===== src/rtl/lsu.sv =====
// rv32 load/store unit: single-outstanding req/ack data-memory port,
// lane-formatted stores and sign/zero-extended loads with fault detection.
module lsu #(
  parameter int WORD_LENGTH = 32
) (
  input  logic                   clk,
  input  logic                   reset,
  input  logic                   start,
  input  logic                   is_store,
  input  logic [2:0]             funct3,
  input  logic [WORD_LENGTH-1:0] addr,
  input  logic [WORD_LENGTH-1:0] store_data,
  output logic                   busy,
  output logic                   done,
  output logic                   fault,
  output logic [WORD_LENGTH-1:0] load_data,
  output logic                   mem_req,
  output logic                   mem_we,
  output logic [WORD_LENGTH-1:0] mem_addr,
  output logic [3:0]             mem_be,
  output logic [WORD_LENGTH-1:0] mem_wdata,
  input  logic                   mem_ack,
  input  logic [WORD_LENGTH-1:0] mem_rdata
);

  typedef enum logic [1:0] {
    IDLE,
    REQ,
    RESP
  } state_t;

  state_t state, state_nx;

  logic                   st_q;
  logic [2:0]             f3_q;
  logic [1:0]             off_q;
  logic                   legal;
  logic                   misal;
  logic                   accept;
  logic                   bad;
  logic [3:0]             be_nx;
  logic [WORD_LENGTH-1:0] wdata_nx;
  logic [WORD_LENGTH-1:0] ext;
  logic [7:0]             lb;
  logic [15:0]            lh;

  always_comb begin
    legal = 1'b0;
    case (funct3)
      3'b000, 3'b001, 3'b010: legal = 1'b1;
      3'b100, 3'b101:         legal = !is_store;
      default:                legal = 1'b0;
    endcase
  end

  assign misal  = ((funct3[1:0] == 2'b01) && addr[0]) ||
                  ((funct3[1:0] == 2'b10) && (addr[1:0] != 2'b00));
  assign accept = (state == IDLE) && start && legal && !misal;
  assign bad    = (state == IDLE) && start && !(legal && !misal);

  always_comb begin
    be_nx    = 4'b1111;
    wdata_nx = store_data;
    case (funct3[1:0])
      2'b00: begin
        be_nx    = 4'b0001 << addr[1:0];
        wdata_nx = {4{store_data[7:0]}};
      end
      2'b01: begin
        be_nx    = 4'b0011 << addr[1:0];
        wdata_nx = {2{store_data[15:0]}};
      end
      default: begin
        be_nx    = 4'b1111;
        wdata_nx = store_data;
      end
    endcase
  end

  // funct3[2] selects zero-extension (LBU/LHU)
  assign lb = mem_rdata[8*off_q +: 8];
  assign lh = off_q[1] ? mem_rdata[31:16] : mem_rdata[15:0];

  always_comb begin
    ext = mem_rdata;
    case (f3_q[1:0])
      2'b00:   ext = {{(WORD_LENGTH-8){lb[7] & ~f3_q[2]}}, lb};
      2'b01:   ext = {{(WORD_LENGTH-16){lh[15] & ~f3_q[2]}}, lh};
      default: ext = mem_rdata;
    endcase
  end

  always_comb begin
    state_nx = state;
    unique case (state)
      IDLE:    if (accept) state_nx = REQ;
      REQ:     if (mem_ack) state_nx = RESP;
      RESP:    state_nx = IDLE;
      default: state_nx = IDLE;
    endcase
  end

  always_ff @(posedge clk or posedge reset) begin
    if (reset) begin
      state     <= IDLE;
      st_q      <= 1'b0;
      f3_q      <= 3'b000;
      off_q     <= 2'b00;
      fault     <= 1'b0;
      load_data <= '0;
      mem_addr  <= '0;
      mem_be    <= 4'b0000;
      mem_wdata <= '0;
    end else begin
      state <= state_nx;
      fault <= bad;
      if (accept) begin
        st_q      <= is_store;
        f3_q      <= funct3;
        off_q     <= addr[1:0];
        mem_addr  <= {addr[WORD_LENGTH-1:2], 2'b00};
        mem_be    <= be_nx;
        mem_wdata <= wdata_nx;
      end
      if ((state == REQ) && mem_ack && !st_q) load_data <= ext;
    end
  end

  assign busy    = (state != IDLE);
  assign done    = (state == RESP);
  assign mem_req = (state == REQ);
  assign mem_we  = (state == REQ) && st_q;

endmodule


===== config.mk =====
export PLATFORM = asap7
export DESIGN_NAME = lsu
export DESIGN_NICKNAME = d
export VERILOG_FILES = /design/src/rtl/lsu.sv
export SDC_FILE = /design/constraint.sdc
export NUM_CORES = 1
export LEC_CHECK = 0
export ABC_AREA = 1
export BUFFER_PORTS_ARGS = -buffer_cell BUFx2_ASAP7_75t_R
export CAP_MARGIN = 20
export CORE_MARGIN = 2.5
export CORE_UTILIZATION = 49
export CORNER = TC
export DETAILED_ROUTE_END_ITERATION = 10
export PLACE_DENSITY = 0.76
export SKIP_LAST_GASP = 1
export SLEW_MARGIN = 30
export SYNTH_ARGS = -nofsm -noshare
export SYNTH_HDL_FRONTEND = slang
export SYNTH_SLANG_ARGS = --single-unit

===== constraint.sdc =====
# times in ps, capacitances in fF
create_clock -name clk -period 330 [get_ports clk]
set_clock_uncertainty 10 [all_clocks]
set_input_delay 33 -clock clk [delete_from_list [all_inputs] [get_ports clk]]
set_output_delay 33 -clock clk [all_outputs]
set_load 5 [all_outputs]

===== asap7_excerpts/config.mk =====
# From asap7/config.mk (excerpt)
# A value set with ?= is a default, which the design's own settings replace.
export DONT_USE_CELLS          = *x1p*_ASAP7* *xp*_ASAP7*
export DONT_USE_CELLS          += SDF* ICG*
export MIN_ROUTING_LAYER       ?= M2
export MIN_CLK_ROUTING_LAYER   ?= M4
export MAX_ROUTING_LAYER       ?= M7

===== asap7_excerpts/tech.lef =====
# From asap7/lef/asap7_tech_1x_201209.lef (excerpt)
LAYER M1
  TYPE ROUTING ;
  DIRECTION VERTICAL ;
  PITCH 0.036 ;
  WIDTH 0.018 ;
END M1
LAYER M2
  TYPE ROUTING ;
  DIRECTION HORIZONTAL ;
  WIDTH 0.018 ;
  PITCH 0.045 0.036 ;
END M2
LAYER M3
  TYPE ROUTING ;
  DIRECTION VERTICAL ;
  PITCH 0.036 ;
  WIDTH 0.018 ;
END M3
LAYER M4
  TYPE ROUTING ;
  DIRECTION HORIZONTAL ;
  PITCH 0.048 ;
  WIDTH 0.024 ;
END M4
LAYER M5
  TYPE ROUTING ;
  DIRECTION VERTICAL ;
  PITCH 0.048 ;
  WIDTH 0.024 ;
END M5
LAYER M6
  TYPE ROUTING ;
  DIRECTION HORIZONTAL ;
  PITCH 0.064 ;
  WIDTH 0.032 ;
END M6
LAYER M7
  TYPE ROUTING ;
  DIRECTION VERTICAL ;
  PITCH 0.064 ;
  WIDTH 0.032 ;
  TYPE ROUTING ;
  DIRECTION VERTICAL ;
END M7
# From asap7/lef/asap7sc7p5t_28_R_1x_220121a.lef (excerpt)
SITE asap7sc7p5t
  CLASS CORE ;
  SIZE 0.054 BY 0.270 ;
END asap7sc7p5t

===== asap7_excerpts/setRC.tcl =====
# From asap7/setRC.tcl (excerpt)
# kohm/um and fF/um, for estimates until the routed wires are extracted.
set_layer_rc -layer M2 -resistance 4.62311E-02 -capacitance 1.84542E-01
set_layer_rc -layer M3 -resistance 3.63251E-02 -capacitance 1.53955E-01
set_layer_rc -layer M4 -resistance 2.03083E-02 -capacitance 1.89434E-01
set_layer_rc -layer M5 -resistance 1.93005E-02 -capacitance 1.71593E-01
set_layer_rc -layer M6 -resistance 1.18619E-02 -capacitance 1.76146E-01
set_layer_rc -layer M7 -resistance 1.25311E-02 -capacitance 1.47030E-01
set_wire_rc -signal -resistance 3.23151E-02 -capacitance 1.73323E-01
set_wire_rc -clock -resistance 5.13971E-02 -capacitance 1.44549E-01

===== asap7_excerpts/cells.lib =====
/* An excerpt, not the whole library; the values are those that the flow read. Cells: for some kinds
   of gate, the type with the most total area after synthesis of the first run. Some cells of the
   worst setup path after layout of the first run are included. Some of that path's arcs have their
   delay table, with only the index points near the path's slews and loads. Further tables are
   examples, with their first few index points only. All files have the units and conditions of the
   first. Other cells, attributes and tables are omitted. */
/* asap7/lib/NLDM/asap7sc7p5t_AO_RVT_TT_nldm_211120.lib.gz */
library (asap7sc7p5t_AO_RVT_TT_nldm_211120) {
  delay_model : table_lookup;
  capacitive_load_unit (1,ff);
  leakage_power_unit : "1pW";
  time_unit : "1ps";
  voltage_unit : "1V";
  input_threshold_pct_fall : 50;
  input_threshold_pct_rise : 50;
  nom_temperature : 25;
  nom_voltage : 0.7;
  output_threshold_pct_fall : 50;
  output_threshold_pct_rise : 50;
  slew_lower_threshold_pct_fall : 10;
  slew_lower_threshold_pct_rise : 10;
  slew_upper_threshold_pct_fall : 90;
  slew_upper_threshold_pct_rise : 90;
  operating_conditions (PVT_0P7V_25C) {
    process : 1;
    temperature : 25;
    voltage : 0.7;
  }
  cell (AOI21x1_ASAP7_75t_R) {
    area : 0.11664;
    leakage_power () {
      value : 126.959;
    }
    pin (Y) {
      direction : output;
      function : "(!A1 * !B) + (!A2 * !B)";
    }
    pin (A1) {
      direction : input;
      capacitance : 1.11252;
    }
    pin (A2) {
      direction : input;
      capacitance : 0.963289;
    }
    pin (B) {
      direction : input;
      capacitance : 1.13437;
    }
  }
}
/* asap7/lib/NLDM/asap7sc7p5t_INVBUF_RVT_TT_nldm_220122.lib.gz */
library (asap7sc7p5t_INVBUF_RVT_TT_nldm_211120) {
  lu_table_template (delay_template_7x7_x1) {
    variable_1 : input_net_transition;
    variable_2 : total_output_net_capacitance;
  }
  cell (BUFx6f_ASAP7_75t_R) {
    area : 0.1458;
    pin (Y) {
      direction : output;
      function : "A";
      timing () {
        related_pin : "A";
        timing_sense : positive_unate;
        timing_type : combinational;
        cell_fall (delay_template_7x7_x1) {
          index_1 ("20, 40");
          index_2 ("23.04, 46.08, 92.16");
          values ( \
            "33.9522, 46.7578, 72.028", \
            "40.2615, 53.0502, 78.4474" \
          );
        }
      }
    }
    pin (A) {
      direction : input;
      capacitance : 1.20287;
    }
  }
  cell (INVx1_ASAP7_75t_R) {
    area : 0.04374;
    leakage_power () {
      value : 51.1588;
    }
    pin (Y) {
      direction : output;
      function : "!A";
      timing () {
        related_pin : "A";
        timing_sense : negative_unate;
        timing_type : combinational;
        cell_rise (delay_template_7x7_x1) {
          index_1 ("40, 80, 160");
          index_2 ("5.76, 11.52");
          values ( \
            "39.9619, 62.513", \
            "54.3196, 77.9532", \
            "74.7708, 106.1" \
          );
        }
      }
    }
    pin (A) {
      direction : input;
      capacitance : 0.619928;
    }
  }
}
/* asap7/lib/NLDM/asap7sc7p5t_OA_RVT_TT_nldm_211120.lib.gz */
library (asap7sc7p5t_OA_RVT_TT_nldm_211120) {
  lu_table_template (delay_template_7x7_x1) {
    variable_1 : input_net_transition;
    variable_2 : total_output_net_capacitance;
  }
  cell (OAI21x1_ASAP7_75t_R) {
    area : 0.11664;
    pin (Y) {
      direction : output;
      function : "(!A1 * !A2) + (!B)";
      timing () {
        related_pin : "A1";
        timing_sense : negative_unate;
        timing_type : combinational;
        cell_fall (delay_template_7x7_x1) {
          index_1 ("40, 80");
          index_2 ("0.72, 1.44");
          values ( \
            "12.9795, 16.0822", \
            "16.2554, 20.3794" \
          );
        }
      }
    }
    pin (A1) {
      direction : input;
      capacitance : 1.1124;
    }
    pin (A2) {
      direction : input;
      capacitance : 0.952497;
    }
    pin (B) {
      direction : input;
      capacitance : 1.25069;
    }
  }
}
/* asap7/lib/NLDM/asap7sc7p5t_SEQ_RVT_TT_nldm_220123.lib */
library (asap7sc7p5t_SEQ_RVT_TT_nldm_220123) {
  lu_table_template (delay_template_7x7) {
    variable_1 : input_net_transition;
    variable_2 : total_output_net_capacitance;
  }
  power_lut_template (passive_power_template_7x1) {
    variable_1 : input_transition_time;
  }
  cell (DFFASRHQNx1_ASAP7_75t_R) {
    area : 0.37908;
    leakage_power () {
      value : 288.555;
    }
    pin (QN) {
      direction : output;
      function : "IQN";
      timing () {
        related_pin : "CLK";
        timing_sense : non_unate;
        timing_type : rising_edge;
        cell_fall (delay_template_7x7) {
          index_1 ("10, 20, 40");
          index_2 ("1.44, 2.88, 5.76");
          values ( \
            "59.8579, 68.9454, 82.3745", \
            "63.2169, 72.3062, 85.7377", \
            "68.8819, 77.9739, 91.4094" \
          );
        }
      }
    }
    pin (CLK) {
      direction : input;
      capacitance : 0.462899;
      internal_power () {
        when : "(!D * !RESETN * !SETN * !QN)";
        rise_power (passive_power_template_7x1) {
          index_1 ("5, 10, 20");
          values ( \
            "0.267014, 0.264108, 0.259228" \
          );
        }
      }
    }
    pin (D) {
      direction : input;
      capacitance : 0.561679;
    }
    pin (RESETN) {
      direction : input;
      capacitance : 0.73979;
    }
    pin (SETN) {
      direction : input;
      capacitance : 1.07945;
    }
    ff (IQN,IQNN) {
      clear : "!SETN";
      clocked_on : "CLK";
      next_state : "!D";
      preset : "!RESETN";
    }
  }
}
/* asap7/lib/NLDM/asap7sc7p5t_SIMPLE_RVT_TT_nldm_211120.lib.gz */
library (asap7sc7p5t_SIMPLE_RVT_TT_nldm_211120) {
  lu_table_template (delay_template_7x7_x1) {
    variable_1 : input_net_transition;
    variable_2 : total_output_net_capacitance;
  }
  cell (NAND2x1_ASAP7_75t_R) {
    area : 0.08748;
    leakage_power () {
      value : 91.2355;
    }
    pin (Y) {
      direction : output;
      function : "(!A) + (!B)";
      timing () {
        related_pin : "B";
        timing_sense : negative_unate;
        timing_type : combinational;
        cell_rise (delay_template_7x7_x1) {
          index_1 ("10, 20, 40, 80");
          index_2 ("0.72, 1.44, 2.88");
          values ( \
            "10.162, 13.1686, 19.0423", \
            "13.3084, 16.7799, 22.6515", \
            "17.7759, 22.5123, 29.8862", \
            "24.1527, 30.6965, 40.686" \
          );
        }
      }
    }
    pin (A) {
      direction : input;
      capacitance : 0.990183;
    }
    pin (B) {
      direction : input;
      capacitance : 0.990331;
    }
  }
  cell (NOR2x1_ASAP7_75t_R) {
    area : 0.08748;
    pin (Y) {
      direction : output;
      function : "(!A * !B)";
      timing () {
        related_pin : "B";
        timing_sense : negative_unate;
        timing_type : combinational;
        cell_fall (delay_template_7x7_x1) {
          index_1 ("20, 40, 80");
          index_2 ("2.88, 5.76");
          values ( \
            "19.867, 29.299", \
            "26.2043, 36.3938", \
            "35.1044, 48.7026" \
          );
        }
      }
    }
    pin (A) {
      direction : input;
      capacitance : 1.00136;
    }
    pin (B) {
      direction : input;
      capacitance : 1.01718;
    }
  }
}

After elaboration in Yosys (flattened, before gate mapping)
Cells that the tools add are included.

Memories kept: 0. Memory bits (read-only): 0. Bits in latches: 0. Logic and storage cells: 58. Bits of input ports: 104. RAM bits: 0. Output and inout bits: 105. Register bits after elaboration: 107.

Equality and inequality tests: 11. $mul: 0. Reductions and logical operators: 24. Muxes and demuxes: 8. Order comparisons: 0. Shift-type cells: 3. Bitwise logic cells: 3. Divide/modulo/power cells: 0. Add/sub/neg operators: 0.

Operators with widths (count): $pmux W32 S2 (2); $shiftx A32 B6 Y8 (1); $mux W16 (1); $logic_and A1 B1 Y1 (10); $pmux W4 S2 (1); $eq A2 B1 Y1 const B (3); $eq A3 B3 Y1 const B (2); $logic_not A2 Y1 (3); $eq A2 B2 Y1 const B (2); $logic_not A1 Y1 (4); $mux W2 (2); $pmux W2 S2 (1); $reduce_bool A2 Y1 (2); $shl A1 B2 Y4 const A (1); $shl A2 B2 Y4 const A (1); $eq A3 B1 Y1 const B (1); $eq A3 B2 Y1 const B (1); $logic_not A3 Y1 (1); $reduce_or A3 Y1 (1); $and A1 B1 Y1 (2); $ne A2 B1 Y1 const B (1); $ne A2 B2 Y1 const B (1); $pmux W1 S2 (1); $reduce_and A2 Y1 (1); 3 further kinds (3).

Longest topological paths before layout
Gate-level depths: netlist of the first run.

Depth in word-level cells: 7. Gate-level depth with buffers: 9. Mapped depth without buffers: 7.

Least setup slack after synthesis of the first run
OpenSTA, ideal clock, no wires.

Kind: reg-to-reg. From: register state[1]. To: register mem_wdata[10]. Path buffers: 2. Setup time: 23.0 ps. Cell stages (with the launch flop): 8. Data required time: 297.0 ps. Clock period less this slack: 287.8 ps. Slack: 42.2 ps. Data arrival time: 254.8 ps. Cells stage by stage: DFFASRHQNx1 > NAND2x1 > NOR2x1 > NAND2x1 > BUFx3 > BUFx6f > NAND2x1 > NAND2x1.

Longest elaborated chain between the ends: 4.

RTL lines: start, declared (RTL line 32) `state_t state, state_nx;`; start signal, assigned (RTL line 115) `state <= state_nx;`; $logic_not A2 Y1 (RTL line 58) `assign accept = (state == IDLE) && start && legal && !misal;`; $logic_and A1 B1 Y1 (3 in a row) (RTL line 58); end signal, assigned (RTL line 123) `mem_wdata <= wdata_nx;`; end, declared (RTL line 21) `output logic [WORD_LENGTH-1:0] mem_wdata,`.

No other way between the ends. A chain may end at the register's enable or synchronous reset.

Worst setup path in the final report of the first run
From: register state[1]. To: register mem_wdata[31].

Same word-level chain as after synthesis.

Use of the excerpt's cells after synthesis of the first run
Cells by type: DFFASRHQNx1 (count 107, area of all instances 40.562 um2); NAND2x1 (count 169, area of all instances 14.784 um2); INVx1 (count 133, area of all instances 5.817 um2); AOI21x1 (count 42, area of all instances 4.899 um2); OAI21x1 (count 15, area of all instances 1.750 um2); NOR2x1 (count 18, area of all instances 1.575 um2); BUFx6f (count 1, area of all instances 0.146 um2); types not in the excerpt (13) (count 252, area of all instances 28.898 um2); total (count 737, area of all instances 98.430 um2).

Worst setup path after layout of the first run, arc by arc
Extracted parasitics: loads include the wires, and delays are computed at the effective capacitance, not at the whole load.

Kind: reg-to-reg. Launch clock arrival: 66.2 ps.

Arcs: DFFASRHQNx1 (timing arc CLK to QN, edges rise to fall, input wire delay 0.0 ps, slew at the input 30.4 ps, load capacitance 4.25 fF, arc delay 81.5 ps); NAND2x1 (timing arc B to Y, edges fall to rise, input wire delay 0.4 ps, slew at the input 49.0 ps, load capacitance 1.74 fF, arc delay 26.0 ps); NOR2x1 (timing arc B to Y, edges rise to fall, input wire delay 0.2 ps, slew at the input 28.8 ps, load capacitance 4.19 fF, arc delay 26.9 ps); BUFx6f (timing arc A to Y, edges fall to fall, input wire delay 0.5 ps, slew at the input 35.5 ps, load capacitance 56.92 fF, arc delay 49.8 ps); INVx1 (timing arc A to Y, edges fall to rise, input wire delay 2.6 ps, slew at the input 80.9 ps, load capacitance 5.91 fF, arc delay 55.0 ps); OAI21x1 (timing arc A1 to Y, edges rise to fall, input wire delay 0.5 ps, slew at the input 68.0 ps, load capacitance 1.07 fF, arc delay 17.1 ps); NAND2x1 (timing arc B to Y, edges fall to rise, input wire delay 0.1 ps, slew at the input 19.1 ps, load capacitance 0.60 fF, arc delay 12.5 ps).

Data arrival time: 339.2 ps. Data required time: 369.7 ps. Slack: 30.5 ps.

==> impl_metrics.toml, run 1 <==
[job]
max-cap-violations = 0

[yosys]
yosysMostFrequentCell = "NAND2x1"
synthTopCellsByArea = "DFFASRHQNx1 41%, NAND2x1 15%, NAND3x1 12%, INVx1 5.9%, AOI21x1 5.0%"
ys_seq_elements = 107
yosysSeqAreaShare = 0.412
synth_common_cells = "169 x NAND2x1, 133 x INVx1, 107 x DFFASRHQNx1"
yosys.area.top_type_share = 0.412
post-synth-top-area-cell = "DFFASRHQNx1"
ys_warn_count = 1
synth_fa_ha_area_frac = 0
async_flop_share = 1.00
synth_comb_area_leader = "simple AND/OR/NAND/NOR gates"
synth_xor_area_frac = 0
synthCells = 737
yosys.area_share.simple = 0.339
ys.flop_type = "DFFASRHQNx1"
syn_area_per_cell_um2 = 0.134
synthesis.area_um2 = 98.4
ys_types = 20
synth_compound_area_frac = 0.152

[timing]
hold_violations = 0
slew_viol_final = 0
grt_setup_unrepaired = "no"
timing.fmax_mhz = 3340
final-setup-viol-count = 0
tns_ps = 0
tightest_slew_ps = 130
period_needed_ps = 299
timing.slew.headroom = 0.595
post-route-period-util = 0.907

[global_routing]
grt_pass1_wl_um = 4020
track_usage = 0.0851
grt-ovfl-total = 0
grt_max_degree = 78
grt_pass1_vias = 7500

[drt]
drcViolationCount = 0
wl_per_cell_um = 2.01
routed_via_density = 6.02
first_pass_iters = 4
m3_length_um = 1260
drtAntennaViolNets = 0
dr_wl_m4_um = 381
highest_layer = "M5"
drt_iter0_drc = 181
routed_wl_um = 2620
wl_m2_um = 851
vias = 7864

[worst_setup_path]
worstPathMaxFanout = 44
cp-startpoint = "state[1]"
r2r_end = "mem_wdata[31]"
worstPathArrival_ps = 339
path_class = "reg2reg"
crit_required_ps = 370
reg2regPathDepth = 6
critical_path.startpoint_type = "register"
r2r-start = "state[1]"
end_kind = "register"
rrSetupSlack_ps = 31
crit_end = "mem_wdata[31]"

[die]
initial_core_util = 0.507
ioPinCount = 209
chipWidth_um = 19.2
rows = 51
coreArea_um2 = 194
die_height_um = 19.2
die_area_um2 = 368

[cts]
htreeDepth = 3
clkSlewWorstSetupHoldPaths_ps = 30
ctsRootBufferMaster = "BUFx4"
cts_tree = "built"
cts.sinks = 107
cts_resized = 0
clock_latency_ps = 67
cts_buffers = 9
clockBufferDepth = 2

[power_and_ir_drop]
p_leak_nw = 87.7
powerDensity_nw_per_um2 = 13600
vdd_drop_max_uv = 4520

[final_layout]
n_fill_cell = 974
drive_above_1_share = 0.393
num-nets-final = 1303
postLayoutCoreUtil = 0.690
antenna_cells = 0
final_cell_area_um2 = 134
area_growth_pct = 36.1

[placement]
io_buffers = 206
gp_congestion = 0.549
hpwl_um = 1910
postPlaceCellArea_um2 = 120

[hold_path]
hold_class = "in2reg"
holdCritStartpoint = "addr[1]"
hold_depth = 4

[outcome]
status = "finished clean"
-- sequential cells by signal, summed over array words and instances (netlist names) --
name / flops
f3_q: 3
fault: 1
load_data: 32
mem_addr: 30
mem_be: 4
mem_wdata: 32
off_q: 2
st_q: 1
state: 2
-- worst min path at each step --
stage | endpoint | slack, ps
global route | f3_q[0] | 2
detailed placement | state[0] | 40
CTS | mem_addr[26] | 1
floorplan | state[0] | 19
global placement | state[0] | 39
finish | off_q[1] | 6
-- worst max-delay path: stages, from the launching register on --
cell and delay [ps]:
DFFASRHQNx1 81, NAND2x1 26, NOR2x1 27, BUFx6f 50, INVx1 55, OAI21x1 17, NAND2x1 12
-- stage by stage --
stage               total power [mW]  hold slack, ps  setup slack (ps)  std cells
floorplan                       1.32            19.4              1.87        844
global placement                1.56            38.9              34.8       1125
detailed placement              1.57            39.6              29.8       1125
CTS                             1.82            1.31              25.8       1305
global route                    1.89            2.06              19.1       1306
finish                          1.82            5.85              30.5       1306
-- cells in the final DEF, fill, tap and decap left out --
master	netlist	final
AOI22x1	21	21
INVx2	3	3
BUFx10	0	2
AND3x1	2	2
INVx3	0	2
BUFx2	34	372
INVx1	133	132
AND2x2	52	52
OR3x1	7	7
CKINVDCx5p33	0	1
BUFx3	9	10
BUFx24	0	1
TIEHIx1	1	107
INVx5	0	1
BUFx6f	1	5
NAND3x1	73	73
NOR2x1	18	18
BUFx8	0	1
AOI211x1	9	9
OA21x2	13	13
NAND2x1	169	169
AOI21x1	42	42
TIELOx1	1	2
OAI21x1	15	15
AO21x1	27	27
BUFx4	0	9
INVx4	0	1
DFFASRHQNx1	107	107
-- cell families (layout without fill, tap and decap cells) --
family,Yosys count,count (layout)
flops,107,107
buf+inv,180,540
simple gates,321,321
compound gates,127,127
other cells,2,109
-- area by class of cell --
class,count,area [µm²],share of cell area
multi-input combinational,448,48.4,0.361
sequential,107,40.6,0.303
timing repair buffer,388,29.3,0.219
inverter,136,6.02,0.0450
tie,109,4.77,0.0356
tap,102,2.97,0.0222
clock buffer,12,1.37,0.0102
clock inverter,4,0.583,0.00435
-- what timing repair did --
| action | in CTS | in global routing |
|---|---|---|
| hold buffers | 164 | 1 |
| setup buffers | 0 | 0 |
| endpoints found under the hold margin | 123 | 2 |
-- routing by layer --
metal | global-route usage | vias up
M7 | 0 | -
M6 | 0 | 0
M5 | 0.0279 | 0
M4 | 0.0487 | 110
M3 | 0.173 | 501
M2 | 0.166 | 4167
M1 | - | 3086
-- power by group --
| part | leakage, nW | switching, mW | total (mW) | internal (mW) |
|---|---|---|---|---|
| clock | 2.14 | 0.133 | 0.215 | 0.0823 |
| sequential | 18.6 | 0.0638 | 0.600 | 0.537 |
| combinational | 67.0 | 0.639 | 1.00 | 0.362 |
(Power assumes the default switching activity.)
==> run 2, diff against run 1 <==
CORE_UTILIZATION = 40   (was 49)
MAX_ROUTING_LAYER = M5   (was default)
PLACE_DENSITY = 0.64   (was 0.76)
==> run 2 against run 1 <==
- the flow now finishes with violations (setup timing)
- critical path type unchanged
- cell count grew 1.4%
- critical path depth shrank 1
- global-route usage rose by 1.3 points
- die area is 16% higher
- utilization shrank 13 points
- count of clock-buffer cells in the layout decreased by 2
- highest routed layer unchanged
- combinational power about the same
- sequential power decreased by 0.7%
- wire length rose by 2.4%
- power increased by 0.14%
- sequential cell count unchanged
- sequential share of layout area fell by 0.27 points
==> impl_metrics.toml, run 2 (same netlist as run 1, synthesis figures left out) <==
[placement]
gp_congestion = 0.584
dp_slack_ps = 31.5
hpwl_um = 2030
io_buffers = 206
postPlaceCellArea_um2 = 121

[worst_setup_path]
worstPathMaxFanout = 73
end_kind = "register"
worstPathArrival_ps = 391
crit_required_ps = 384
critical_path.startpoint_type = "register"
reg2regPathDepth = 5
path_class = "reg2reg"

[global_routing]
use_m2 = 0.157
grt_max_degree = 63
grt.busiest_layer = "M2"
grt-ovfl-total = 0
grt_pass1_vias = 7476
track_usage = 0.0985
groute.layer.m3.usage = 0.152
grt_pass1_wl_um = 4160
use_m4 = 0.0420

[timing]
slew_viol_final = 0
tightest_slew_ps = 226
timing.final.ws_setup_ps = -6.77
final-setup-viol-count = 8
post-route-period-util = 1.02
timing.fmax_mhz = 2970
hold_violations = 0
timing.slew.headroom = 0.294
tns_ps = -35.2
grt_setup_unrepaired = "no"
period_needed_ps = 337

[drt]
drt_iter0_drc = 167
routed_via_density = 5.95
wl_per_cell_um = 2.03
routed_wl_um = 2690
vias = 7877
first_pass_iters = 4
drtAntennaViolNets = 0
drcViolationCount = 0

[die]
coreArea_um2 = 240
die_area_um2 = 428
ioPinCount = 209
rows = 57
chipWidth_um = 20.7
initial_core_util = 0.410
die_height_um = 20.7

[cts]
cts.sinks = 107
htreeDepth = 3
clockBufferDepth = 2
ctsRootBufferMaster = "BUFx4"
clock_latency_ps = 68
cts_tree = "built"
clkSlewWorstSetupHoldPaths_ps = 33
cts_buffers = 9

[outcome]
status = "finished, violations left"
violations = "setup timing"

[final_layout]
antenna_cells = 0
final_cell_area_um2 = 135
seqCellArea_um2 = 40.6
num-nets-final = 1310
n_fill_cell = 1334
area_growth_pct = 37.3
multi_input_area_um2 = 48.4
reg.largest.list = "load_data x32, mem_wdata x32, mem_addr x30"
drive_above_1_share = 0.397
final_cell_mix = "375 x BUFx2, 169 x NAND2x1, 131 x INVx1, 107 x DFFASRHQNx1, 107 x TIEHIx1"
postLayoutCoreUtil = 0.563
final_common_cell = "BUFx2"

[power_and_ir_drop]
p_leak_nw = 88.7
powerDensity_nw_per_um2 = 13500
vdd_drop_max_uv = 5420

[hold_path]
hold_class = "in2async"

[job]
max-cap-violations = 0
[run 2: report_power, final]
group | total [mW] | switching, mW | internal, mW
logic | 1.01 | 0.642 | 0.367
clock network | 0.214 | 0.141 | 0.0730
registers | 0.596 | 0.0602 | 0.536
total | 1.82 | 0.842 | 0.976
[run 2: path summary, 6_finish.rpt]
| path | start | to | slack, ps |
|---|---|---|---|
| hold / removal | reset | load_data[19] | 5 |
| setup / recovery | state[1] | mem_wdata[29] | -7 |
| min in group clk | addr[2] | mem_addr[2] | 6 |
| max in group asynchronous | reset | mem_be[0] | 187 |
| setup reg to reg | state[1] | mem_wdata[29] | -7 |
| hold reg to reg | mem_be[3] | mem_be[3] | 54 |
[run 2: timing repair]
action	4_1_cts	5_1_grt
hold buffers	167	2
endpoints found under the hold margin	130	2
setup buffers	0	0
setup endpoints to repair	0	5
resized for setup	0	1
[run 2: cell type report]
| class | count | share of cell area |
|---|---|---|
| multi-input cells | 448 | 0.358 |
| flip-flops and latches | 107 | 0.300 |
| repair buffers | 395 | 0.222 |
| inverters | 136 | 0.0447 |
| tie cells | 109 | 0.0353 |
| well taps | 114 | 0.0246 |
| clock buffers | 10 | 0.00831 |
| clock inverters | 5 | 0.00712 |
[run 2: layer usage]
metal  up-vias  wire, µm
M7           -         0
M6           0         0
M5           0        96
M4         113       344
M3         473      1290
M2        4192       953
M1        3099         -
[run 2: worst max-delay path, cell delays in order (launching register included)]
cell         delay (ps)
DFFASRHQNx1          83
NAND2x1              28
NOR2x1               27
BUFx24               39
NAND3x1              63
NAND2x1              15
[run 2: per-stage QoR]
step                hold slack [ps]  power (mW)  cells
floorplan                      19.4        1.32    844
global placement               38.6        1.57   1141
detailed placement             38.7        1.58   1141
CTS                          0.0393        1.84   1323
global route                  0.215        1.90   1324
finish                         5.19        1.82   1324
==> run 3, diff against run 2 <==
--- a/config.mk
+++ b/config.mk
@@ -15,3 +15,3 @@
 export MAX_ROUTING_LAYER = M5
-export PLACE_DENSITY = 0.64
+export PLACE_DENSITY = 0.62
 export SKIP_LAST_GASP = 1
==> constraint.sdc (replaced) <==
# times in ps, capacitances in fF
create_clock -name clk -period 410 [get_ports clk]
set_clock_uncertainty 10 [all_clocks]
set_input_delay 41 -clock clk [delete_from_list [all_inputs] [get_ports clk]]
set_output_delay 41 -clock clk [all_outputs]
set_load 10 [all_outputs]
==> run 3 against run 2 <==
- the flow now finishes without violations
- non-clock buffer count fell by 48
- register-to-register slack better by 110 ps
- worst setup slack better by 110 ps
- first-iteration DRC count shrank 10%
- largest power group unchanged
==> impl_metrics.toml, run 3 (same netlist as run 1, synthesis figures left out) <==
[worst_setup_path]
worstPathMaxFanout = 61
path_class = "reg2reg"
end_kind = "register"
reg2regPathDepth = 6
r2r-start = "state[1]"
r2r_end = "mem_be[2]"
critical_path.startpoint_type = "register"
crit_required_ps = 451
worstPathArrival_ps = 344
rrSetupSlack_ps = 107

[cts]
htreeDepth = 3
cts_buffers = 9
clockBufferDepth = 2
ctsRootBufferMaster = "BUFx4"
cts.sinks = 107
cts_tree = "built"
clock_latency_ps = 68
cts_resized = 0
clkSlewWorstSetupHoldPaths_ps = 32

[final_layout]
final_common_cell = "BUFx2"
drive_above_1_share = 0.371
num-nets-final = 1262
stdcell_count = 1277
reg.largest.list = "load_data x32, mem_wdata x32, mem_addr x30"
final_cell_mix = "332 x BUFx2, 169 x NAND2x1, 132 x INVx1, 107 x DFFASRHQNx1, 107 x TIEHIx1"
final_cell_area_um2 = 131
area_growth_pct = 33.2
n_fill_cell = 1396
antenna_cells = 0

[die]
coreArea_um2 = 240
die_height_um = 20.7
rows = 57
ioPinCount = 209
chipWidth_um = 20.7
initial_core_util = 0.410
die_area_um2 = 428

[power_and_ir_drop]
vdd_drop_max_uv = 5280
powerDensity_nw_per_um2 = 12500
p_leak_nw = 83.8
power_mw = 1.64

[drt]
drtAntennaViolNets = 0
wl_per_cell_um = 2.04
drcViolationCount = 0
routed_wl_um = 2610
routed_via_density = 5.93
first_pass_iters = 3
vias = 7575
drt_iter0_drc = 150

[timing]
period_needed_ps = 303
hold_violations = 0
slew_viol_final = 0
tns_ps = 0
grt_setup_unrepaired = "no"
timing.fmax_mhz = 3300
post-route-period-util = 0.739
tightest_slew_ps = 184
timing.slew.headroom = 0.426
final-setup-viol-count = 0

[placement]
post-place-cells = 1135
io_buffers = 206
postPlaceCellArea_um2 = 120
hpwl_um = 1960
gp_congestion = 0.569

[global_routing]
track_usage = 0.0943
grt-ovfl-total = 0
grt_pass1_vias = 7217
grt_pass1_wl_um = 3970
grt_max_degree = 71

[job]
max-cap-violations = 0

[hold_path]
holdCritStartpoint = "store_data[28]"
hold_end = "mem_wdata[28]"
hold_depth = 5
hold_class = "in2reg"

[outcome]
status = "finished clean"
-- run 3: worst max path at each step --
stage	start	to	slack, ps	depth (start not counted)
floorplan	reset	f3_q[0]	74	1
global placement	funct3[1]	mem_addr[9]	92	9
detailed placement	funct3[1]	mem_addr[3]	86	9
CTS	state[1]	mem_be[2]	105	6
global route	state[1]	mem_wdata[31]	95	6
finish	state[1]	mem_be[2]	107	6
-- run 3: per-layer routing --
layer	vias to the layer above	track usage	wire length, µm
M1	3004	-	-
M2	4046	0.145	924
M3	403	0.145	1240
M4	122	0.0409	311
M5	0	0.0236	132
M6	0	-	0
M7	-	-	0
-- run 3: layout make-up --
type | instances | area [µm²] | area share
Multi-Input combinational cell | 448 | 48.4 | 0.369
Sequential cell | 107 | 40.6 | 0.309
Timing Repair Buffer | 347 | 26.0 | 0.198
Inverter | 136 | 6.02 | 0.0459
Tie cell | 109 | 4.77 | 0.0364
Tap cell | 114 | 3.32 | 0.0254
Clock buffer | 10 | 1.09 | 0.00834
Clock inverter | 6 | 0.977 | 0.00745
-- run 3: per-stage QoR --
stage / worst slack, ps / hold WS [ps] / utilization
2_1_floorplan: 73.9 / 27.4 / -
3_3_place_gp: 91.7 / 46.6 / 0.499
3_5_place_dp: 85.7 / 46.8 / 0.499
4_1_cts: 105 / 0.493 / 0.545
5_1_grt: 95.0 / 0.496 / 0.546
6_report: 107 / 3.48 / 0.546
-- run 3: what timing repair did --
action | 4_1_cts | 5_1_grt
endpoints found under the hold margin | 112 | 3
setup buffers | 0 | 0
hold buffers | 123 | 3
-- run 3: report_power, final --
part	internal (mW)	total (mW)	switching [mW]
Combinational	0.276	0.986	0.710
Clock	0.0566	0.169	0.113
Sequential	0.432	0.484	0.0520
-- run 3: worst max-delay path, stage by stage, from the launching register on --
cell and delay [ps]:
DFFASRHQNx1 83, NAND2x1 26, NOR2x1 25, BUFx10 50
INVx1 53, OAI21x1 17, NAND2x1 13
